`src/rtl/mips_pkg.sv`:
```
// Shared MIPS pipeline definitions: ALU control codes, ALU-op encodings,
// funct constants, the ID/EX register record and the forwarding helper.
package mips_pkg;

   localparam int DATA_W = 32;
   localparam int REG_W  = 5;

   // ALU control codes driven to the execution ALU
   localparam logic [2:0] ALU_ADD = 3'b010;
   localparam logic [2:0] ALU_SUB = 3'b110;
   localparam logic [2:0] ALU_AND = 3'b000;
   localparam logic [2:0] ALU_OR  = 3'b001;

   // Main-decoder ALU operation classes
   typedef enum logic [1:0] {
      ALUOP_ADD   = 2'b00,
      ALUOP_SUB   = 2'b01,
      ALUOP_RTYPE = 2'b10,
      ALUOP_RSVD  = 2'b11
   } alu_op_e;

   // R-type funct fields understood by this pipeline
   localparam logic [5:0] FUNCT_ADD = 6'b100000;
   localparam logic [5:0] FUNCT_SUB = 6'b100010;
   localparam logic [5:0] FUNCT_AND = 6'b100100;
   localparam logic [5:0] FUNCT_OR  = 6'b100101;

   // Contents of the ID/EX pipeline register
   typedef struct packed {
      logic              valid;
      logic              reg_write;
      logic              mem_read;
      logic              mem_write;
      logic              mem_to_reg;
      logic              alu_src;
      logic [2:0]        alu_control;
      logic              illegal;
      logic [REG_W-1:0]  rs;
      logic [REG_W-1:0]  rt;
      logic [REG_W-1:0]  write_reg;
      logic [DATA_W-1:0] rs_data;
      logic [DATA_W-1:0] rt_data;
      logic [DATA_W-1:0] imm;
   } ex_state_t;

   // A bubble: nothing valid, no side effects, ALU set to a harmless add
   function automatic ex_state_t bubble_state();
      ex_state_t s;
      s             = '0;
      s.alu_control = ALU_ADD;
      return s;
   endfunction

   // Pick the freshest value of register idx; r0 always reads the file data
   function automatic logic [DATA_W-1:0] forward_operand(
      input logic [REG_W-1:0]  idx,
      input logic [DATA_W-1:0] reg_data,
      input logic              exmem_we,
      input logic [REG_W-1:0]  exmem_rd,
      input logic [DATA_W-1:0] exmem_res,
      input logic              memwb_we,
      input logic [REG_W-1:0]  memwb_rd,
      input logic [DATA_W-1:0] memwb_res);
      if (idx != '0 && exmem_we && exmem_rd == idx)
         return exmem_res;
      else if (idx != '0 && memwb_we && memwb_rd == idx)
         return memwb_res;
      return reg_data;
   endfunction

endpackage

```
`src/rtl/id_ex_stage_if.sv`:
```
// Bundle of the ID-side, forwarding and EX-side signals around the ID/EX stage.
// master drives ID and forwarding sources; slave is the stage itself.
interface id_ex_stage_if;

   logic                       stall;
   logic                       flush;
   logic                       id_valid;
   logic                       id_reg_write;
   logic                       id_mem_read;
   logic                       id_mem_write;
   logic                       id_mem_to_reg;
   logic                       id_alu_src;
   logic                       id_reg_dst;
   logic [1:0]                 id_alu_op;
   logic [5:0]                 id_funct;
   logic [mips_pkg::REG_W-1:0]  id_rs;
   logic [mips_pkg::REG_W-1:0]  id_rt;
   logic [mips_pkg::REG_W-1:0]  id_rd;
   logic [mips_pkg::DATA_W-1:0] id_rs_data;
   logic [mips_pkg::DATA_W-1:0] id_rt_data;
   logic [mips_pkg::DATA_W-1:0] id_imm;
   logic                       exmem_reg_write;
   logic [mips_pkg::REG_W-1:0]  exmem_rd;
   logic [mips_pkg::DATA_W-1:0] exmem_result;
   logic                       memwb_reg_write;
   logic [mips_pkg::REG_W-1:0]  memwb_rd;
   logic [mips_pkg::DATA_W-1:0] memwb_result;

   logic [mips_pkg::DATA_W-1:0] alu_a;
   logic [mips_pkg::DATA_W-1:0] alu_b;
   logic [2:0]                 alu_control;
   logic                       ex_valid;
   logic                       ex_reg_write;
   logic                       ex_mem_read;
   logic                       ex_mem_write;
   logic                       ex_mem_to_reg;
   logic [mips_pkg::REG_W-1:0]  ex_write_reg;
   logic [mips_pkg::DATA_W-1:0] ex_store_data;
   logic                       ex_illegal;
   logic                       hazard_stall;

   modport master (
      output stall, flush, id_valid, id_reg_write, id_mem_read, id_mem_write,
             id_mem_to_reg, id_alu_src, id_reg_dst, id_alu_op, id_funct,
             id_rs, id_rt, id_rd, id_rs_data, id_rt_data, id_imm,
             exmem_reg_write, exmem_rd, exmem_result,
             memwb_reg_write, memwb_rd, memwb_result,
      input  alu_a, alu_b, alu_control, ex_valid, ex_reg_write, ex_mem_read,
             ex_mem_write, ex_mem_to_reg, ex_write_reg, ex_store_data,
             ex_illegal, hazard_stall
   );

   modport slave (
      input  stall, flush, id_valid, id_reg_write, id_mem_read, id_mem_write,
             id_mem_to_reg, id_alu_src, id_reg_dst, id_alu_op, id_funct,
             id_rs, id_rt, id_rd, id_rs_data, id_rt_data, id_imm,
             exmem_reg_write, exmem_rd, exmem_result,
             memwb_reg_write, memwb_rd, memwb_result,
      output alu_a, alu_b, alu_control, ex_valid, ex_reg_write, ex_mem_read,
             ex_mem_write, ex_mem_to_reg, ex_write_reg, ex_store_data,
             ex_illegal, hazard_stall
   );

endinterface

```
`src/rtl/alu_control_decoder.sv`:
```
// Maps the main-decoder ALU op plus funct onto a 3-bit ALU control code.
// Unsupported combinations fall back to add and raise illegal.
module alu_control_decoder
   import mips_pkg::*;
(
   input  logic [1:0] alu_op_i,
   input  logic [5:0] funct_i,
   output logic [2:0] alu_control_o,
   output logic       illegal_o
);

   // Combinational decode of op class and funct
   always_comb begin
      alu_control_o = ALU_ADD;
      illegal_o     = 1'b0;
      case (alu_op_i)
         ALUOP_ADD: alu_control_o = ALU_ADD;
         ALUOP_SUB: alu_control_o = ALU_SUB;
         ALUOP_RTYPE: begin
            case (funct_i)
               FUNCT_ADD: alu_control_o = ALU_ADD;
               FUNCT_SUB: alu_control_o = ALU_SUB;
               FUNCT_AND: alu_control_o = ALU_AND;
               FUNCT_OR:  alu_control_o = ALU_OR;
               default:   illegal_o     = 1'b1;
            endcase
         end
         default: illegal_o = 1'b1;
      endcase
   end

endmodule

```
`src/rtl/id_ex_stage.sv`:
```
// ID/EX pipeline register feeding the ALU: captures decoded instructions,
// forwards operands from EX/MEM and MEM/WB, detects load-use hazards and
// applies flush > stall > hazard bubble > capture at every edge.
module id_ex_stage
   import mips_pkg::*;
(
   input  logic         clk,
   input  logic         reset,
   id_ex_stage_if.slave bus
);

   ex_state_t   ex_q;
   ex_state_t   ex_d;
   ex_state_t   capture_d;
   logic [2:0]  dec_control;
   logic        dec_illegal;
   logic [DATA_W-1:0] fwd_rs;
   logic [DATA_W-1:0] fwd_rt;
   logic        hazard;

   alu_control_decoder u_alu_dec (
      .alu_op_i      (bus.id_alu_op),
      .funct_i       (bus.id_funct),
      .alu_control_o (dec_control),
      .illegal_o     (dec_illegal)
   );

   // Load-use: the load in EX writes a register the instruction in ID reads
   assign hazard = bus.id_valid & ex_q.valid & ex_q.mem_read &
                   (ex_q.write_reg != '0) &
                   ((ex_q.write_reg == bus.id_rs) | (ex_q.write_reg == bus.id_rt));

   // Register image of the instruction currently held in ID
   always_comb begin
      capture_d             = '0;
      capture_d.valid       = 1'b1;
      capture_d.reg_write   = bus.id_reg_write;
      capture_d.mem_read    = bus.id_mem_read;
      capture_d.mem_write   = bus.id_mem_write;
      capture_d.mem_to_reg  = bus.id_mem_to_reg;
      capture_d.alu_src     = bus.id_alu_src;
      capture_d.alu_control = dec_control;
      capture_d.illegal     = dec_illegal;
      capture_d.rs          = bus.id_rs;
      capture_d.rt          = bus.id_rt;
      capture_d.write_reg   = bus.id_reg_dst ? bus.id_rd : bus.id_rt;
      capture_d.rs_data     = bus.id_rs_data;
      capture_d.rt_data     = bus.id_rt_data;
      capture_d.imm         = bus.id_imm;
   end

   // Next-state selection; an invalid ID slot is captured as a bubble
   always_comb begin
      ex_d = ex_q;
      if (bus.flush)
         ex_d = bubble_state();
      else if (!bus.stall) begin
         if (hazard || !bus.id_valid)
            ex_d = bubble_state();
         else
            ex_d = capture_d;
      end
   end

   // Pipeline register with asynchronous clear to a bubble
   always_ff @(posedge clk or posedge reset) begin
      if (reset)
         ex_q <= bubble_state();
      else
         ex_q <= ex_d;
   end

   // Forwarded operands, recomputed each cycle from the live bypass sources
   assign fwd_rs = forward_operand(ex_q.rs, ex_q.rs_data,
                                   bus.exmem_reg_write, bus.exmem_rd, bus.exmem_result,
                                   bus.memwb_reg_write, bus.memwb_rd, bus.memwb_result);
   assign fwd_rt = forward_operand(ex_q.rt, ex_q.rt_data,
                                   bus.exmem_reg_write, bus.exmem_rd, bus.exmem_result,
                                   bus.memwb_reg_write, bus.memwb_rd, bus.memwb_result);

   assign bus.alu_a         = fwd_rs;
   assign bus.alu_b         = ex_q.alu_src ? ex_q.imm : fwd_rt;
   assign bus.ex_store_data = fwd_rt;
   assign bus.alu_control   = ex_q.alu_control;
   assign bus.ex_valid      = ex_q.valid;
   assign bus.ex_reg_write  = ex_q.reg_write;
   assign bus.ex_mem_read   = ex_q.mem_read;
   assign bus.ex_mem_write  = ex_q.mem_write;
   assign bus.ex_mem_to_reg = ex_q.mem_to_reg;
   assign bus.ex_write_reg  = ex_q.write_reg;
   assign bus.ex_illegal    = ex_q.illegal;
   assign bus.hazard_stall  = hazard;

endmodule

```
`src/flat_wrapper.sv`:
```
// flat-port wrapper written by rule: the top's interface ports become plain ports
module id_ex_stage_flat import mips_pkg::*;
  (clk, reset, bus_stall, bus_flush, bus_id_valid, bus_id_reg_write, bus_id_mem_read, bus_id_mem_write, bus_id_mem_to_reg, bus_id_alu_src, bus_id_reg_dst, bus_id_alu_op, bus_id_funct, bus_id_rs, bus_id_rt, bus_id_rd, bus_id_rs_data, bus_id_rt_data, bus_id_imm, bus_exmem_reg_write, bus_exmem_rd, bus_exmem_result, bus_memwb_reg_write, bus_memwb_rd, bus_memwb_result, bus_alu_a, bus_alu_b, bus_alu_control, bus_ex_valid, bus_ex_reg_write, bus_ex_mem_read, bus_ex_mem_write, bus_ex_mem_to_reg, bus_ex_write_reg, bus_ex_store_data, bus_ex_illegal, bus_hazard_stall);
  id_ex_stage_if bus_i ();
  input  logic clk;
  input  logic reset;
  input wire logic [$bits(bus_i.stall)-1:0] bus_stall;
  input wire logic [$bits(bus_i.flush)-1:0] bus_flush;
  input wire logic [$bits(bus_i.id_valid)-1:0] bus_id_valid;
  input wire logic [$bits(bus_i.id_reg_write)-1:0] bus_id_reg_write;
  input wire logic [$bits(bus_i.id_mem_read)-1:0] bus_id_mem_read;
  input wire logic [$bits(bus_i.id_mem_write)-1:0] bus_id_mem_write;
  input wire logic [$bits(bus_i.id_mem_to_reg)-1:0] bus_id_mem_to_reg;
  input wire logic [$bits(bus_i.id_alu_src)-1:0] bus_id_alu_src;
  input wire logic [$bits(bus_i.id_reg_dst)-1:0] bus_id_reg_dst;
  input wire logic [$bits(bus_i.id_alu_op)-1:0] bus_id_alu_op;
  input wire logic [$bits(bus_i.id_funct)-1:0] bus_id_funct;
  input wire logic [$bits(bus_i.id_rs)-1:0] bus_id_rs;
  input wire logic [$bits(bus_i.id_rt)-1:0] bus_id_rt;
  input wire logic [$bits(bus_i.id_rd)-1:0] bus_id_rd;
  input wire logic [$bits(bus_i.id_rs_data)-1:0] bus_id_rs_data;
  input wire logic [$bits(bus_i.id_rt_data)-1:0] bus_id_rt_data;
  input wire logic [$bits(bus_i.id_imm)-1:0] bus_id_imm;
  input wire logic [$bits(bus_i.exmem_reg_write)-1:0] bus_exmem_reg_write;
  input wire logic [$bits(bus_i.exmem_rd)-1:0] bus_exmem_rd;
  input wire logic [$bits(bus_i.exmem_result)-1:0] bus_exmem_result;
  input wire logic [$bits(bus_i.memwb_reg_write)-1:0] bus_memwb_reg_write;
  input wire logic [$bits(bus_i.memwb_rd)-1:0] bus_memwb_rd;
  input wire logic [$bits(bus_i.memwb_result)-1:0] bus_memwb_result;
  output wire logic [$bits(bus_i.alu_a)-1:0] bus_alu_a;
  output wire logic [$bits(bus_i.alu_b)-1:0] bus_alu_b;
  output wire logic [$bits(bus_i.alu_control)-1:0] bus_alu_control;
  output wire logic [$bits(bus_i.ex_valid)-1:0] bus_ex_valid;
  output wire logic [$bits(bus_i.ex_reg_write)-1:0] bus_ex_reg_write;
  output wire logic [$bits(bus_i.ex_mem_read)-1:0] bus_ex_mem_read;
  output wire logic [$bits(bus_i.ex_mem_write)-1:0] bus_ex_mem_write;
  output wire logic [$bits(bus_i.ex_mem_to_reg)-1:0] bus_ex_mem_to_reg;
  output wire logic [$bits(bus_i.ex_write_reg)-1:0] bus_ex_write_reg;
  output wire logic [$bits(bus_i.ex_store_data)-1:0] bus_ex_store_data;
  output wire logic [$bits(bus_i.ex_illegal)-1:0] bus_ex_illegal;
  output wire logic [$bits(bus_i.hazard_stall)-1:0] bus_hazard_stall;
  assign bus_i.stall = bus_stall;
  assign bus_i.flush = bus_flush;
  assign bus_i.id_valid = bus_id_valid;
  assign bus_i.id_reg_write = bus_id_reg_write;
  assign bus_i.id_mem_read = bus_id_mem_read;
  assign bus_i.id_mem_write = bus_id_mem_write;
  assign bus_i.id_mem_to_reg = bus_id_mem_to_reg;
  assign bus_i.id_alu_src = bus_id_alu_src;
  assign bus_i.id_reg_dst = bus_id_reg_dst;
  assign bus_i.id_alu_op = bus_id_alu_op;
  assign bus_i.id_funct = bus_id_funct;
  assign bus_i.id_rs = bus_id_rs;
  assign bus_i.id_rt = bus_id_rt;
  assign bus_i.id_rd = bus_id_rd;
  assign bus_i.id_rs_data = bus_id_rs_data;
  assign bus_i.id_rt_data = bus_id_rt_data;
  assign bus_i.id_imm = bus_id_imm;
  assign bus_i.exmem_reg_write = bus_exmem_reg_write;
  assign bus_i.exmem_rd = bus_exmem_rd;
  assign bus_i.exmem_result = bus_exmem_result;
  assign bus_i.memwb_reg_write = bus_memwb_reg_write;
  assign bus_i.memwb_rd = bus_memwb_rd;
  assign bus_i.memwb_result = bus_memwb_result;
  assign bus_alu_a = bus_i.alu_a;
  assign bus_alu_b = bus_i.alu_b;
  assign bus_alu_control = bus_i.alu_control;
  assign bus_ex_valid = bus_i.ex_valid;
  assign bus_ex_reg_write = bus_i.ex_reg_write;
  assign bus_ex_mem_read = bus_i.ex_mem_read;
  assign bus_ex_mem_write = bus_i.ex_mem_write;
  assign bus_ex_mem_to_reg = bus_i.ex_mem_to_reg;
  assign bus_ex_write_reg = bus_i.ex_write_reg;
  assign bus_ex_store_data = bus_i.ex_store_data;
  assign bus_ex_illegal = bus_i.ex_illegal;
  assign bus_hazard_stall = bus_i.hazard_stall;
  id_ex_stage u_core (.clk(clk), .reset(reset), .bus(bus_i));
endmodule
```
`config.mk`:
```
export PLATFORM = ihp-sg13g2
export DESIGN_NAME = id_ex_stage_flat
export DESIGN_NICKNAME = d
export VERILOG_FILES = /design/src/rtl/mips_pkg.sv /design/src/rtl/id_ex_stage_if.sv /design/src/rtl/alu_control_decoder.sv /design/src/rtl/id_ex_stage.sv /design/src/flat_wrapper.sv
export SDC_FILE = /design/constraint.sdc
export NUM_CORES = 1
export LEC_CHECK = 0
export ABC_AREA = 1
export BUFFER_PORTS_ARGS = -buffer_cell sg13g2_buf_2
export CAP_MARGIN = 20
export CORE_ASPECT_RATIO = 1.75
export CORE_UTILIZATION = 53
export CTS_BUF_LIST = sg13g2_buf_16
export CTS_CLUSTER_SIZE = 6
export DETAILED_ROUTE_END_ITERATION = 8
export HOLD_SLACK_MARGIN = 0.03
export PLACE_DENSITY_LB_ADDON = 0.25
export SLEW_MARGIN = 40
export SYNTH_ARGS = -nofsm -noshare
export SYNTH_HDL_FRONTEND = slang
export SYNTH_SLANG_ARGS = --single-unit
```
`constraint.sdc`:
```
create_clock -name clk -period 4.05 [get_ports clk]
set_clock_uncertainty 0.1 [all_clocks]
set_input_delay 0.81 -clock clk [delete_from_list [all_inputs] [get_ports clk]]
set_output_delay 0.81 -clock clk [all_outputs]
set_load 0.02 [all_outputs]
```
Word-level counts from Yosys, hierarchy flattened
Index checks and enable logic that the tools add are counted.
{"block": "word_totals", "ff_bits": 121, "out_inout_bits": 111, "wordCells": 67}
{"block": "classes", "eq_ne": 13, "mux": 19, "n_bitwise": 5, "n_reduce_logical": 16}
{"op": "$mux W121", "count": 3}
{"op": "$mux W32", "count": 7}
{"op": "$eq A5 B5 Y1", "count": 6}
{"op": "$eq A6 B6 Y1 const B", "count": 4}
{"op": "$reduce_bool A5 Y1", "count": 3}
{"op": "$pmux W3 S3", "count": 1}
{"op": "$logic_and A1 B1 Y1", "count": 8}
{"op": "$pmux W3 S2", "count": 1}
{"op": "$mux W1", "count": 5}
{"op": "$mux W5", "count": 1}
{"op": "$and A1 B1 Y1", "count": 4}
{"op": "$reduce_or A4 Y1", "count": 1}
{"op": "$eq A2 B1 Y1 const B", "count": 1}
{"op": "$eq A2 B2 Y1 const B", "count": 1}
{"op": "$logic_not A2 Y1", "count": 1}
{"op": "$ne A2 B1 Y1 const B", "count": 1}
{"op": "$pmux W1 S2", "count": 1}
{"op": "$reduce_or A2 Y1", "count": 1}
{"op": "$logic_not A1 Y1", "count": 1}
{"op": "$logic_or A1 B1 Y1", "count": 1}
{"op": "$or A1 B1 Y1", "count": 1}

Longest topological paths before layout
Gate-level depths: netlist (run 1).
{"block": "depth", "depth_word": 8, "depth_mapped": 14, "mapped_depth_nobuf": 11}

Cells and area by module
A second synthesis (run 1) with hierarchy kept.
{"block": "unflattened", "cells_unflattened": 1137, "area_unflattened_um2": 15206.4}
{"module": "id_ex_stage", "n_inst": 1, "cells_each": 1118, "area_each_um2": 15048.6}
{"module": "alu_control_decoder", "n_inst": 1, "cells_each": 19, "area_each_um2": 157.9}

Least setup slack after synthesis (run 1)
No wires, ideal clock.
{"block": "synth_path", "kind": "input-to-output", "from": "in bus_exmem_rd[1]", "to": "out bus_alu_b[0]", "arrival_ns": 1.716, "required_ns": 3.140, "setup_slack_ns": 1.424, "stages": 13, "n_path_buf": 2, "cell_sequence": "inv_1 -> nand2_1 -> nand3_1 -> nor2_2 -> buf_8 -> nand2_2 -> nand2_2 -> buf_16 -> inv_16 -> nand2_1 -> nand2_1 -> nand2_1 -> nand2_1"}
{"block": "synth_via", "elab_chain_len": 5, "word_cells_on_any_way": 6}
{"item": "start: declaration", "line": "flat_wrapper.sv:25", "rtl": "input wire logic [$bits(bus_i.exmem_rd)-1:0] bus_exmem_rd;"}
{"item": "$eq A5 B5 Y1 (*)", "line": "mips_pkg.sv:64", "rtl": "if (idx != '0 && exmem_we && exmem_rd == idx)"}
{"item": "$logic_and A1 B1 Y1 (*)", "line": "mips_pkg.sv:64"}
{"item": "$mux W32 / $mux W1 (equally long branches)", "line": "mips_pkg.sv:64"}
{"item": "$mux W32 (*)", "line": "mips_pkg.sv:68", "rtl": "return reg_data;"}
{"item": "via bus_ex_store_data[0]", "line": "flat_wrapper.sv:39", "rtl": "output wire logic [$bits(bus_i.ex_store_data)-1:0] bus_ex_store_data;"}
{"item": "$mux W32 (*)", "line": "id_ex_stage.sv:82", "rtl": "assign bus.alu_b = ex_q.alu_src ? ex_q.imm : fwd_rt;"}
{"item": "end: declaration", "line": "flat_wrapper.sv:31", "rtl": "output wire logic [$bits(bus_i.alu_b)-1:0] bus_alu_b;"}
The timed path passes the listed nets; every way through them passes the cells marked *.

Worst setup path in the final report (run 1)
{"block": "layout_path", "from": "in bus_exmem_rd[1]", "to": "out bus_alu_b[29]"}
{"block": "layout_via", "elab_chain_len": 5, "word_cells_on_any_way": 6}
{"item": "$eq A5 B5 Y1 (*)", "line": "mips_pkg.sv:64"}
{"item": "$logic_and A1 B1 Y1 (*)", "line": "mips_pkg.sv:64"}
{"item": "$mux W32 / $mux W1 (equally long branches)", "line": "mips_pkg.sv:64"}
{"item": "$mux W32 (*)", "line": "mips_pkg.sv:68"}
{"item": "$mux W32 (*)", "line": "id_ex_stage.sv:82"}
Every way passes the cells marked *; elsewhere a longest branch is shown, timed or not.

==> results of run 1 <==
==> synthesized netlist by cell type, drive strengths merged <==
cell type | count | area, µm²
a21oi | 5 | 45.36
a22oi | 3 | 32.55
and2 | 1 | 9.072
buf | 74 | 1069
dfrbpq | 121 | 5928
inv | 191 | 1090
nand2 | 454 | 3745
nand2b | 11 | 99.79
nand3 | 89 | 807.4
nand4 | 2 | 21.77
nor2 | 15 | 123.4
nor2b | 1 | 9.072
nor3 | 6 | 68.95
o21ai | 157 | 1424
xnor2 | 16 | 232.2
xor2 | 3 | 43.55
==> final cells by class <==
type | count | area (µm²) | area share
multi-input cells | 763 | 6662 | 0.3401
flip-flops and latches | 121 | 5928 | 0.3026
repair buffers | 424 | 3651 | 0.1863
clock buffers | 49 | 2223 | 0.1134
inverters | 191 | 1090 | 0.05566
clock inverters | 7 | 38.10 | 0.001945
==> how the worst max path moves through the flow <==
stage,end,slack [ns],depth (start not counted)
after detailed placement,bus_alu_b[28],0.72,14
after global routing,bus_alu_b[29],0.56,14
after global placement,bus_alu_b[3],0.79,14
after CTS,bus_alu_b[23],0.71,14
final,bus_alu_b[29],0.67,14
after floorplan,u_core.bus.alu_control[0]$_DFFE_PP0P_,0.86,1
==> critical path, delay by kind of cell <==
family	cells	cell delay (ns)
AND/OR/NAND/NOR	9	1.03
buffers and inverters	5	0.63
==> routing by layer <==
layer | up-vias | wire length (µm) | share of wire | GRT usage
Metal5 | - | 4 | 0.000097 | 0
Metal4 | 2 | 1848 | 0.045 | 0.002511
Metal3 | 275 | 18420 | 0.45 | 0.2056
Metal2 | 3821 | 21030 | 0.51 | 0.3430
Metal1 | 4417 | - | - | -
==> power by group through the flow <==
stage	Sequential (mW)	Combinational (mW)	Clock, mW
finish	1.70	0.343	2.32
global route	1.70	0.375	2.40
CTS	1.70	0.342	2.33
detailed placement	1.71	0.340	0
global placement	1.71	0.335	0
floorplan	1.71	0.189	0
==> cell families after synthesis <==
kind of cell,synth area share
AND/OR/NAND/NOR,0.3312
buffers and inverters,0.1464
AO/OA/AOI/OAI,0.1019
flip-flops,0.4019
XOR/XNOR,0.01870
==> impl_metrics.prom, run 1 <==
# TYPE chip_impl_metric gauge
chip_impl_info{name="status",value="complete, but fails checks"} 1
chip_impl_info{name="failing_checks",value="fanout limit"} 1
chip_impl_metric{name="dr.first_iter.drc_count",unit=""} 568
chip_impl_metric{name="grt_first_pass_wirelength",unit="µm"} 61670
chip_impl_metric{name="fin_tns_setup",unit="ns"} 0
chip_impl_metric{name="worst-endpoint-required",unit="ns"} 3.14
chip_impl_metric{name="cp_slowest_stage_delay",unit="ns"} 0.23
chip_impl_metric{name="worstHoldPathCells",unit=""} 2
chip_impl_metric{name="die_height",unit="µm"} 255.7
chip_impl_metric{name="setup_viol",unit=""} 0
chip_impl_info{name="tritoncts",value="done"} 1
chip_impl_metric{name="clock_latency",unit="ns"} 0.28
chip_impl_metric{name="cts_made_buffers",unit=""} 49
chip_impl_metric{name="total_leakage_power",unit="nW"} 633.3
chip_impl_info{name="r2r_start",value="u_core.bus.ex_write_reg[4]$_DFFE_PP0P_"} 1
chip_impl_metric{name="tightestPinTransition",unit="ns"} 0.3857
chip_impl_metric{name="cts.sinks",unit=""} 121
chip_impl_metric{name="final-max-slew-violation-count",unit=""} 0
chip_impl_info{name="worst_hold_path_type",value="reg2reg"} 1
chip_impl_metric{name="fp.dieW",unit="µm"} 161.1
chip_impl_metric{name="post-place-cells",unit=""} 1499
chip_impl_metric{name="buffer_ports.inserted",unit=""} 316
chip_impl_info{name="crit_start",value="bus_exmem_rd[1]"} 1
chip_impl_metric{name="synthesis.instances",unit=""} 1149
chip_impl_metric{name="vdd.ir_drop.worst",unit="V"} 0.01314
chip_impl_metric{name="drt_pass1_iterations",unit=""} 5
chip_impl_metric{name="max-slew-margin-rel",unit=""} 0.8462
chip_impl_metric{name="grt-ovfl-total",unit=""} 0
chip_impl_metric{name="final_util",unit=""} 0.7106
chip_impl_metric{name="postLayoutSetupSlackWorst",unit="ns"} 0.6747
chip_impl_metric{name="detailed_place_hpwl",unit="µm"} 34410
chip_impl_info{name="timing.critical_path.cells",value="buf_2, inv_1, nand2_1, nand3_1, nor2_2, nand2_2, nand2_2, buf_1, buf_1, nand3_1, nand2_2, nand2_2, nand2_2, buf_2"} 1
chip_impl_info{name="rsz0062_at_grt",value="no"} 1
chip_impl_metric{name="finalWeightedCongestion",unit=""} 0.6267
chip_impl_metric{name="finalHoldViolCount",unit=""} 0
chip_impl_metric{name="grt_pass1_vias",unit=""} 8469
chip_impl_metric{name="dr_total_vias",unit=""} 8515
chip_impl_metric{name="tapCellCount",unit=""} 0
chip_impl_metric{name="grt_max_degree",unit=""} 17
chip_impl_info{name="whs_endpoint",value="u_core.bus.ex_reg_write$_DFFE_PP0P_"} 1
chip_impl_metric{name="sequentialPowerShare",unit=""} 0.389
chip_impl_info{name="end_kind",value="output port"} 1
chip_impl_info{name="worst-setup-path-type",value="in2out"} 1
chip_impl_info{name="critical_path.most_common_cell",value="nand2_2"} 1
chip_impl_metric{name="postCtsHoldBufs",unit=""} 0
chip_impl_metric{name="antenna_found_initial",unit=""} 0
chip_impl_metric{name="final_design_area_no_fill",unit="µm²"} 19590
chip_impl_metric{name="detail_route.wirelength",unit="µm"} 41310
chip_impl_info{name="most-common-layout-cells",value="nand2_1, buf_2, inv_1"} 1
chip_impl_metric{name="p_total",unit="mW"} 4.362
chip_impl_metric{name="power.clock.fraction",unit=""} 0.532
chip_impl_metric{name="post_cts_setup_driven_buffer_insertion_count",unit=""} 0
chip_impl_metric{name="post_dp_cell_area",unit="µm²"} 17330
chip_impl_metric{name="preCtsSetupSlack",unit="ns"} 0.7185
chip_impl_metric{name="rows",unit=""} 58
chip_impl_metric{name="p_sw_frac",unit=""} 0.1815
chip_impl_metric{name="achievable-frequency",unit="MHz"} 296.3
chip_impl_metric{name="cts_resizes",unit=""} 0
chip_impl_info{name="timing.critical_path.from_type",value="input pin"} 1
chip_impl_metric{name="pins_over_their_fanout_limit",unit=""} 1
chip_impl_metric{name="post_layout_nonfiller_instances",unit=""} 1555
chip_impl_metric{name="clock_tree.htree_level_count",unit=""} 5
chip_impl_metric{name="p_int",unit="mW"} 3.569
chip_impl_info{name="most_common_library_cell_in_the_layout_ignoring_fill_and_taps",value="nand2_1"} 1
chip_impl_metric{name="final.fill_count",unit=""} 1450
chip_impl_info{name="cts_root_buffer",value="buf_16"} 1
chip_impl_metric{name="synthesis.yosys.warnings",unit=""} 1
chip_impl_metric{name="layout_worst_path_cycle_share",unit=""} 0.8334
chip_impl_metric{name="power.density_cell_area",unit="nW/µm²"} 222.6
chip_impl_metric{name="fin_worst_hold_slack",unit="ns"} 0.1856
chip_impl_info{name="worst_hold_launch",value="u_core.bus.ex_reg_write$_DFFE_PP0P_"} 1
chip_impl_metric{name="reg2regPathDepth",unit=""} 12
chip_impl_metric{name="antenna_left",unit=""} 0
chip_impl_metric{name="final_nets",unit=""} 1756
chip_impl_metric{name="power.share.combinational",unit=""} 0.079
chip_impl_metric{name="ioPinCount",unit=""} 317
chip_impl_metric{name="critical_path.max_fanout",unit=""} 8
chip_impl_info{name="critical_path_top_delay_cell",value="nor2_2"} 1
chip_impl_metric{name="core_area",unit="µm²"} 27570
chip_impl_metric{name="postSynthRegisterBits",unit=""} 121
chip_impl_metric{name="post-route-min-period",unit="ns"} 3.375
chip_impl_metric{name="post_synth_net_total",unit=""} 1355
chip_impl_metric{name="worst-endpoint-arrival",unit="ns"} 2.47
chip_impl_metric{name="drive_gt1_frac",unit=""} 0.3228
chip_impl_metric{name="grt_util_all_layers",unit=""} 0.1339
chip_impl_metric{name="synth.cell_area",unit="µm²"} 14750
chip_impl_metric{name="avgRoutedWirePerCell",unit="µm"} 26.57
chip_impl_metric{name="postSynthAreaPerCell",unit="µm²"} 12.84
chip_impl_metric{name="clkSlewWorstSetupHoldPaths",unit="ns"} 0.02
chip_impl_metric{name="synth_seq_area_share",unit=""} 0.4019
chip_impl_metric{name="remaining_drc_errors",unit=""} 0
chip_impl_metric{name="clock_path_buffers",unit=""} 3
chip_impl_metric{name="largest_register_ff_count",unit=""} 107
chip_impl_metric{name="layout-area-overhead-vs-synth",unit="%"} 32.83
chip_impl_metric{name="cap_viol_max_count",unit=""} 0
chip_impl_info{name="reg_to_reg_critical_path_endpoint",value="u_core.ex_q[4]$_DFFE_PP0P_"} 1
chip_impl_metric{name="total_switching_power",unit="mW"} 0.7916
chip_impl_metric{name="initial_core_util",unit=""} 0.5349
chip_impl_metric{name="viasPerCell",unit=""} 5.476
chip_impl_metric{name="num_antenna_cells",unit=""} 0
chip_impl_metric{name="yosysUniqueCellTypes",unit=""} 25
chip_impl_metric{name="floorplan.die_area",unit="µm²"} 41190
chip_impl_metric{name="timing.reg2reg.setup_slack",unit="ns"} 1.98
No activity file was read; power rests on OpenSTA's default activity.
==> inputs of run 2 (changes only) <==
- clock period: 4.05 -> 3.35 ns (I/O delays scaled with it)
==> run 2 against run 1 <==
The run still ends with fanout limit unresolved. Non-clock buffer count grew 2. Sequential power grew 21%. Combinational power grew 21%. Via count shrank 0.20%. Critical path depth grew 1. Global-route usage is essentially flat. Largest cell class unchanged. Highest routed layer is now Metal4. Die area is the same.
==> impl_metrics.prom, run 2 (synthesis gave the netlist of run 1 again) <==
# TYPE chip_impl_metric gauge
chip_impl_metric{name="cts_made_buffers",unit=""} 49
chip_impl_metric{name="worstHoldPathCells",unit=""} 2
chip_impl_metric{name="finalHoldViolCount",unit=""} 0
chip_impl_info{name="worst_path_dominant_cell_family",value="simple AND/OR/NAND/NOR gates"} 1
chip_impl_info{name="most_common_library_cell_in_the_layout_ignoring_fill_and_taps",value="nand2_1"} 1
chip_impl_info{name="r2r_start",value="u_core.bus.ex_write_reg[4]$_DFFE_PP0P_"} 1
chip_impl_metric{name="ioPinCount",unit=""} 317
chip_impl_metric{name="num_antenna_cells",unit=""} 0
chip_impl_metric{name="final_nets",unit=""} 1758
chip_impl_metric{name="worst-endpoint-required",unit="ns"} 2.58
chip_impl_metric{name="critical_path.max_fanout",unit=""} 8
chip_impl_metric{name="timing.reg2reg.setup_slack",unit="ns"} 1.51
chip_impl_metric{name="max-slew-margin-rel",unit=""} 0.8335
chip_impl_info{name="timing.critical_path.cells",value="buf_2, inv_1, nand2_1, nand3_1, nor2_2, nand2_2, nand2_2, buf_1, buf_2, buf_1, nand3_1, nand2_2, nand2_2, nand2_2, buf_2"} 1
chip_impl_metric{name="floorplan.die_area",unit="µm²"} 41190
chip_impl_metric{name="clkSlewWorstSetupHoldPaths",unit="ns"} 0.02
chip_impl_metric{name="grt_max_degree",unit=""} 17
chip_impl_info{name="end_kind",value="output port"} 1
chip_impl_metric{name="clock_path_buffers",unit=""} 3
chip_impl_metric{name="cts.sinks",unit=""} 121
chip_impl_info{name="timing.critical_path.from_type",value="input pin"} 1
chip_impl_metric{name="antenna_found_initial",unit=""} 0
chip_impl_metric{name="post_cts_setup_driven_buffer_insertion_count",unit=""} 0
chip_impl_metric{name="dr.first_iter.drc_count",unit=""} 573
chip_impl_metric{name="tightestPinTransition",unit="ns"} 0.4174
chip_impl_info{name="most-common-layout-cells",value="nand2_1, buf_2, inv_1"} 1
chip_impl_metric{name="grt_first_pass_wirelength",unit="µm"} 61010
chip_impl_metric{name="die_height",unit="µm"} 255.7
chip_impl_metric{name="antenna_left",unit=""} 0
chip_impl_metric{name="remaining_drc_errors",unit=""} 0
chip_impl_metric{name="detailed_place_hpwl",unit="µm"} 34900
chip_impl_metric{name="total_leakage_power",unit="nW"} 636.3
chip_impl_metric{name="buffer_ports.inserted",unit=""} 316
chip_impl_metric{name="fp.dieW",unit="µm"} 161.1
chip_impl_metric{name="p_int",unit="mW"} 4.316
chip_impl_metric{name="grt_pass1_vias",unit=""} 8441
chip_impl_metric{name="detail_route.wirelength",unit="µm"} 41690
chip_impl_metric{name="wl_metal2",unit="µm"} 21380
chip_impl_metric{name="setup_viol",unit=""} 0
chip_impl_metric{name="cp_slowest_stage_delay",unit="ns"} 0.17
chip_impl_info{name="tritoncts",value="done"} 1
chip_impl_info{name="crit_start",value="bus_exmem_rd[2]"} 1
chip_impl_metric{name="viasPerCell",unit=""} 5.458
chip_impl_info{name="rsz0062_at_grt",value="no"} 1
chip_impl_info{name="reg_to_reg_critical_path_endpoint",value="u_core.ex_q[50]$_DFFE_PP0P_"} 1
chip_impl_metric{name="drive_gt1_frac",unit=""} 0.3263
chip_impl_metric{name="core_area",unit="µm²"} 27570
chip_impl_metric{name="final-max-slew-violation-count",unit=""} 0
chip_impl_metric{name="rows",unit=""} 58
chip_impl_info{name="critical_path.most_common_cell",value="nand2_2"} 1
chip_impl_metric{name="sequentialPowerShare",unit=""} 0.389
chip_impl_metric{name="drt_pass1_iterations",unit=""} 4
chip_impl_metric{name="fin_worst_hold_slack",unit="ns"} 0.1846
chip_impl_metric{name="achievable-frequency",unit="MHz"} 337.4
chip_impl_info{name="cts_root_buffer",value="buf_16"} 1
chip_impl_metric{name="power.density_cell_area",unit="nW/µm²"} 269.0
chip_impl_metric{name="grt_util_all_layers",unit=""} 0.1336
chip_impl_info{name="critical_path_top_delay_cell",value="buf_1"} 1
chip_impl_metric{name="crit_cells",unit=""} 15
chip_impl_metric{name="metal4WireLength",unit="µm"} 1692
chip_impl_info{name="worst_hold_path_type",value="reg2reg"} 1
chip_impl_metric{name="layout-area-overhead-vs-synth",unit="%"} 33.01
chip_impl_metric{name="pins_over_their_fanout_limit",unit=""} 1
chip_impl_metric{name="cap_viol_max_count",unit=""} 0
chip_impl_metric{name="finalWeightedCongestion",unit=""} 0.6150
chip_impl_metric{name="postCtsHoldBufs",unit=""} 0
chip_impl_metric{name="fin_tns_setup",unit="ns"} 0
chip_impl_metric{name="layout_worst_path_cycle_share",unit=""} 0.8846
chip_impl_metric{name="power.clock.fraction",unit=""} 0.533
chip_impl_info{name="routed.top_layer",value="Metal4"} 1
chip_impl_info{name="worst_hold_launch",value="u_core.ex_q[32]$_DFFE_PP0P_"} 1
chip_impl_metric{name="initial_core_util",unit=""} 0.5349
chip_impl_metric{name="post-route-min-period",unit="ns"} 2.964
chip_impl_metric{name="reg2regPathDepth",unit=""} 11
chip_impl_info{name="failing_checks",value="fanout limit"} 1
chip_impl_metric{name="total_switching_power",unit="mW"} 0.9604
chip_impl_metric{name="p_sw_frac",unit=""} 0.1820
chip_impl_metric{name="tapCellCount",unit=""} 0
chip_impl_info{name="status",value="complete, but fails checks"} 1
chip_impl_metric{name="cts_resizes",unit=""} 0
chip_impl_metric{name="power.share.combinational",unit=""} 0.079
chip_impl_metric{name="clock_tree.htree_level_count",unit=""} 5
chip_impl_metric{name="largest_register_ff_count",unit=""} 107
chip_impl_info{name="worst-setup-path-type",value="in2out"} 1
chip_impl_metric{name="wl_metal3",unit="µm"} 18620
chip_impl_metric{name="p_total",unit="mW"} 5.277
chip_impl_metric{name="clock_latency",unit="ns"} 0.28
chip_impl_metric{name="vdd.ir_drop.worst",unit="V"} 0.009755
chip_impl_info{name="worstSetupEndpoint",value="bus_alu_b[10]"} 1
chip_impl_metric{name="avgRoutedWirePerCell",unit="µm"} 26.78
chip_impl_metric{name="dr_total_vias",unit=""} 8498
chip_impl_metric{name="crit_buf_inv",unit=""} 6
chip_impl_metric{name="worst-endpoint-arrival",unit="ns"} 2.19
chip_impl_metric{name="grt-ovfl-total",unit=""} 0
==> run 2: cell types whose count changed in the layout (fill, tap and decap cells not counted) <==
cell   change
buf_2      +6
buf_1      -4
==> run 2: tightest hold or removal path: cells and delay by family, from the launching register on <==
family / cells / cell delay (ns)
AND/OR/NAND/NOR: 1 / 0.04
AO/OA/AOI/OAI: 1 / 0.04
flip-flops: 1 / 0.17
==> run 2: layout make-up <==
cell class	instances	area (µm²)
Sequential cell	121	5928
Clock buffer	49	2223
Fill cell	1432	7954
Inverter	191	1090
Timing Repair Buffer	426	3676
Multi-Input combinational cell	763	6662
Clock inverter	7	38.10
==> run 2: metrics by stage <==
| step | instance area [µm²] | setup slack [ns] | util | std cells |
|---|---|---|---|---|
| 2_1_floorplan | 14750 | 0.3000 | - | 1149 |
| 3_3_place_gp | 17360 | 0.4919 | 0.6295 | 1501 |
| 3_5_place_dp | 17360 | 0.4325 | 0.6295 | 1501 |
| 4_1_cts | 19620 | 0.4284 | 0.7115 | 1557 |
| 5_1_grt | 19620 | 0.2783 | 0.7115 | 1557 |
| 6_report | 19620 | 0.3865 | 0.7115 | 1557 |
==> run 2: power by group through the flow <==
stage | clock network (mW) | logic, mW | registers, mW
floorplan | 0 | 0.228 | 2.07
global placement | 0 | 0.406 | 2.06
detailed placement | 0 | 0.411 | 2.06
CTS | 2.82 | 0.414 | 2.05
global route | 2.90 | 0.453 | 2.05
finish | 2.81 | 0.414 | 2.05
==> run 2: how the worst min path moves through the flow <==
stage	endpoint
3_3_place_gp	u_core.ex_q[31]$_DFFE_PP0P_
2_1_floorplan	u_core.bus.alu_control[2]$_DFFE_PP0P_
3_5_place_dp	u_core.ex_q[79]$_DFFE_PP0P_
6_report	u_core.ex_q[32]$_DFFE_PP0P_
4_1_cts	u_core.ex_q[79]$_DFFE_PP0P_
5_1_grt	u_core.bus.ex_reg_write$_DFFE_PP0P_
==> run 2: per-layer routing <==
layer,global-route usage,up-vias
Metal1,-,4416
Metal2,0.3402,3821
Metal3,0.2072,261
Metal4,0.001965,0
Metal5,0,-
==> inputs of run 3 (changes only) <==
- CORE_MARGIN: unset -> 20
==> run 3 against run 2 <==
The run still ends with fanout limit unresolved. Critical path depth decreased by 1. Wire length increased by 4.4%. Critical endpoint is now bus_alu_b[9]. Largest power group unchanged. Largest cell class unchanged. Via count increased by 2.9%. Register-to-register slack got worse by 0.02 ns.
==> impl_metrics.prom, run 3 (synthesis gave the netlist of run 1 again) <==
# TYPE chip_impl_metric gauge
chip_impl_info{name="cts_root_buffer",value="buf_16"} 1
chip_impl_info{name="most_common_library_cell_in_the_layout_ignoring_fill_and_taps",value="nand2_1"} 1
chip_impl_info{name="tritoncts",value="done"} 1
chip_impl_metric{name="fin_tns_setup",unit="ns"} 0
chip_impl_metric{name="finalWeightedCongestion",unit=""} 0.6282
chip_impl_metric{name="power.density_cell_area",unit="nW/µm²"} 270.4
chip_impl_metric{name="grt_pass1_vias",unit=""} 8375
chip_impl_info{name="timing.critical_path.from_type",value="input pin"} 1
chip_impl_metric{name="clock_latency",unit="ns"} 0.28
chip_impl_metric{name="layout_worst_path_cycle_share",unit=""} 0.8694
chip_impl_metric{name="cts_made_buffers",unit=""} 49
chip_impl_metric{name="post-route-min-period",unit="ns"} 2.912
chip_impl_metric{name="finalHoldViolCount",unit=""} 0
chip_impl_metric{name="layout-area-overhead-vs-synth",unit="%"} 32.96
chip_impl_metric{name="achievable-frequency",unit="MHz"} 343.4
chip_impl_metric{name="largest_register_ff_count",unit=""} 107
chip_impl_metric{name="total_leakage_power",unit="nW"} 610.8
chip_impl_metric{name="grt_max_degree",unit=""} 17
chip_impl_metric{name="core_area",unit="µm²"} 27100
chip_impl_metric{name="final-max-slew-violation-count",unit=""} 0
chip_impl_metric{name="metal4WireLength",unit="µm"} 2214
chip_impl_metric{name="wl_metal3",unit="µm"} 18890
chip_impl_metric{name="antenna_found_initial",unit=""} 0
chip_impl_metric{name="grt-ovfl-total",unit=""} 0
chip_impl_info{name="worst-setup-path-type",value="in2out"} 1
chip_impl_metric{name="final.fill_count",unit=""} 1383
chip_impl_info{name="end_kind",value="output port"} 1
chip_impl_metric{name="floorplan.die_area",unit="µm²"} 43300
chip_impl_metric{name="grt_first_pass_wirelength",unit="µm"} 63180
chip_impl_metric{name="ioPinCount",unit=""} 317
chip_impl_info{name="failing_checks",value="fanout limit"} 1
chip_impl_metric{name="p_total",unit="mW"} 5.302
chip_impl_metric{name="clock_path_buffers",unit=""} 3
chip_impl_info{name="rsz0062_at_grt",value="no"} 1
chip_impl_metric{name="critical_path.max_fanout",unit=""} 8
chip_impl_metric{name="antenna_left",unit=""} 0
chip_impl_metric{name="tightestPinTransition",unit="ns"} 0.4744
chip_impl_metric{name="avgRoutedWirePerCell",unit="µm"} 27.98
chip_impl_metric{name="clock_tree.htree_level_count",unit=""} 5
chip_impl_metric{name="fp.dieW",unit="µm"} 166.1
chip_impl_metric{name="buffer_ports.inserted",unit=""} 316
chip_impl_metric{name="postCtsHoldBufs",unit=""} 0
chip_impl_info{name="most-common-layout-cells",value="nand2_1, buf_2, inv_1"} 1
chip_impl_info{name="status",value="complete, but fails checks"} 1
chip_impl_metric{name="num_antenna_cells",unit=""} 0
chip_impl_metric{name="drive_gt1_frac",unit=""} 0.3246
chip_impl_metric{name="max-slew-margin-rel",unit=""} 0.8108
chip_impl_metric{name="setup_viol",unit=""} 0
chip_impl_metric{name="drt_pass1_iterations",unit=""} 4
chip_impl_metric{name="detail_route.wirelength",unit="µm"} 43540
chip_impl_metric{name="final_design_area_no_fill",unit="µm²"} 19610
chip_impl_metric{name="timing.reg2reg.setup_slack",unit="ns"} 1.49
chip_impl_metric{name="post_dp_cell_area",unit="µm²"} 17350
chip_impl_metric{name="regArea",unit="µm²"} 5928
chip_impl_metric{name="pins_over_their_fanout_limit",unit=""} 1
chip_impl_metric{name="vdd.ir_drop.worst",unit="V"} 0.02111
chip_impl_metric{name="worst-endpoint-required",unit="ns"} 2.58
chip_impl_metric{name="reg2regPathDepth",unit=""} 11
chip_impl_metric{name="worst-endpoint-arrival",unit="ns"} 2.14
chip_impl_metric{name="final_nets",unit=""} 1757
chip_impl_metric{name="multiInputGateArea",unit="µm²"} 6662
chip_impl_metric{name="cts_resizes",unit=""} 0
chip_impl_metric{name="rows",unit=""} 57
chip_impl_metric{name="initial_core_util",unit=""} 0.5443
chip_impl_metric{name="worstHoldPathCells",unit=""} 2
chip_impl_metric{name="remaining_drc_errors",unit=""} 0
chip_impl_metric{name="tapCellCount",unit=""} 0
chip_impl_metric{name="die_height",unit="µm"} 260.7
chip_impl_metric{name="wl_metal2",unit="µm"} 22440
chip_impl_metric{name="detailed_place_hpwl",unit="µm"} 35750
chip_impl_metric{name="viasPerCell",unit=""} 5.619
chip_impl_metric{name="dr_total_vias",unit=""} 8743
chip_impl_metric{name="post_cts_setup_driven_buffer_insertion_count",unit=""} 0
chip_impl_metric{name="clkSlewWorstSetupHoldPaths",unit="ns"} 0.02
chip_impl_metric{name="grt_util_all_layers",unit=""} 0.1329
chip_impl_metric{name="cts.sinks",unit=""} 121
chip_impl_metric{name="dr.first_iter.drc_count",unit=""} 542
chip_impl_metric{name="cap_viol_max_count",unit=""} 0
chip_impl_info{name="worst_hold_path_type",value="reg2reg"} 1
==> run 3: cell count changes in the layout (fill, tap and decap cells not counted), sizes merged <==
cell,before,now
buf,475,474
==> run 3: worst paths after layout <==
path / startpoint / to
worst max-delay path: bus_exmem_rd[2] / bus_alu_b[9]
worst min-delay path: u_core.ex_q[83]$_DFFE_PP0P_ / u_core.ex_q[83]$_DFFE_PP0P_
worst max register to register: u_core.bus.ex_write_reg[4]$_DFFE_PP0P_ / u_core.ex_q[3]$_DFFE_PP0P_
worst min register to register: u_core.ex_q[83]$_DFFE_PP0P_ / u_core.ex_q[83]$_DFFE_PP0P_
max in group asynchronous: reset / u_core.ex_q[14]$_DFFE_PP0P_
min in group asynchronous: reset / u_core.ex_q[92]$_DFFE_PP0P_
==> run 3: power breakdown <==
| group | total, mW | internal (mW) | switching, mW |
|---|---|---|---|
| Combinational | 0.416 | 0.170 | 0.245 |
| Sequential | 2.05 | 2.03 | 0.0252 |
| Clock | 2.84 | 2.12 | 0.715 |
==> run 3: final cells by class <==
type	count	area share
Clock buffer	49	0.1133
Clock inverter	7	0.001943
Inverter	191	0.05561
Multi-Input combinational cell	763	0.3397
Sequential cell	121	0.3023
Timing Repair Buffer	425	0.1871
==> run 3: metrics by stage <==
step                instances  setup slack [ns]  hold slack, ns    util
detailed placement       1500            0.4597          0.1800  0.6403
global route             1556            0.2343          0.1997  0.7237
CTS                      1556            0.4423          0.1861  0.7237
finish                   1556            0.4375          0.1863  0.7237
global placement         1500            0.5112          0.1769  0.6403
floorplan                1149            0.3000          0.1657       -
==> run 3: per-layer routing <==
layer,track usage,vias up,part of all wire
Metal5,0,-,0.000023
Metal4,0.005909,2,0.051
Metal3,0.1985,313,0.43
Metal2,0.3450,4017,0.52
Metal1,-,4411,-
==> run 3: critical path: stages <==
cell	delay [ns]
buf_2	0.07
inv_1	0.04
nand2_1	0.04
nand3_1	0.10
nor2_2	0.15
nand2_2	0.12
nand2_2	0.17
buf_1	0.20
buf_1	0.19
nand3_1	0.12
nand2_2	0.06
nand2_2	0.06
nand2_2	0.04
buf_2	0.10
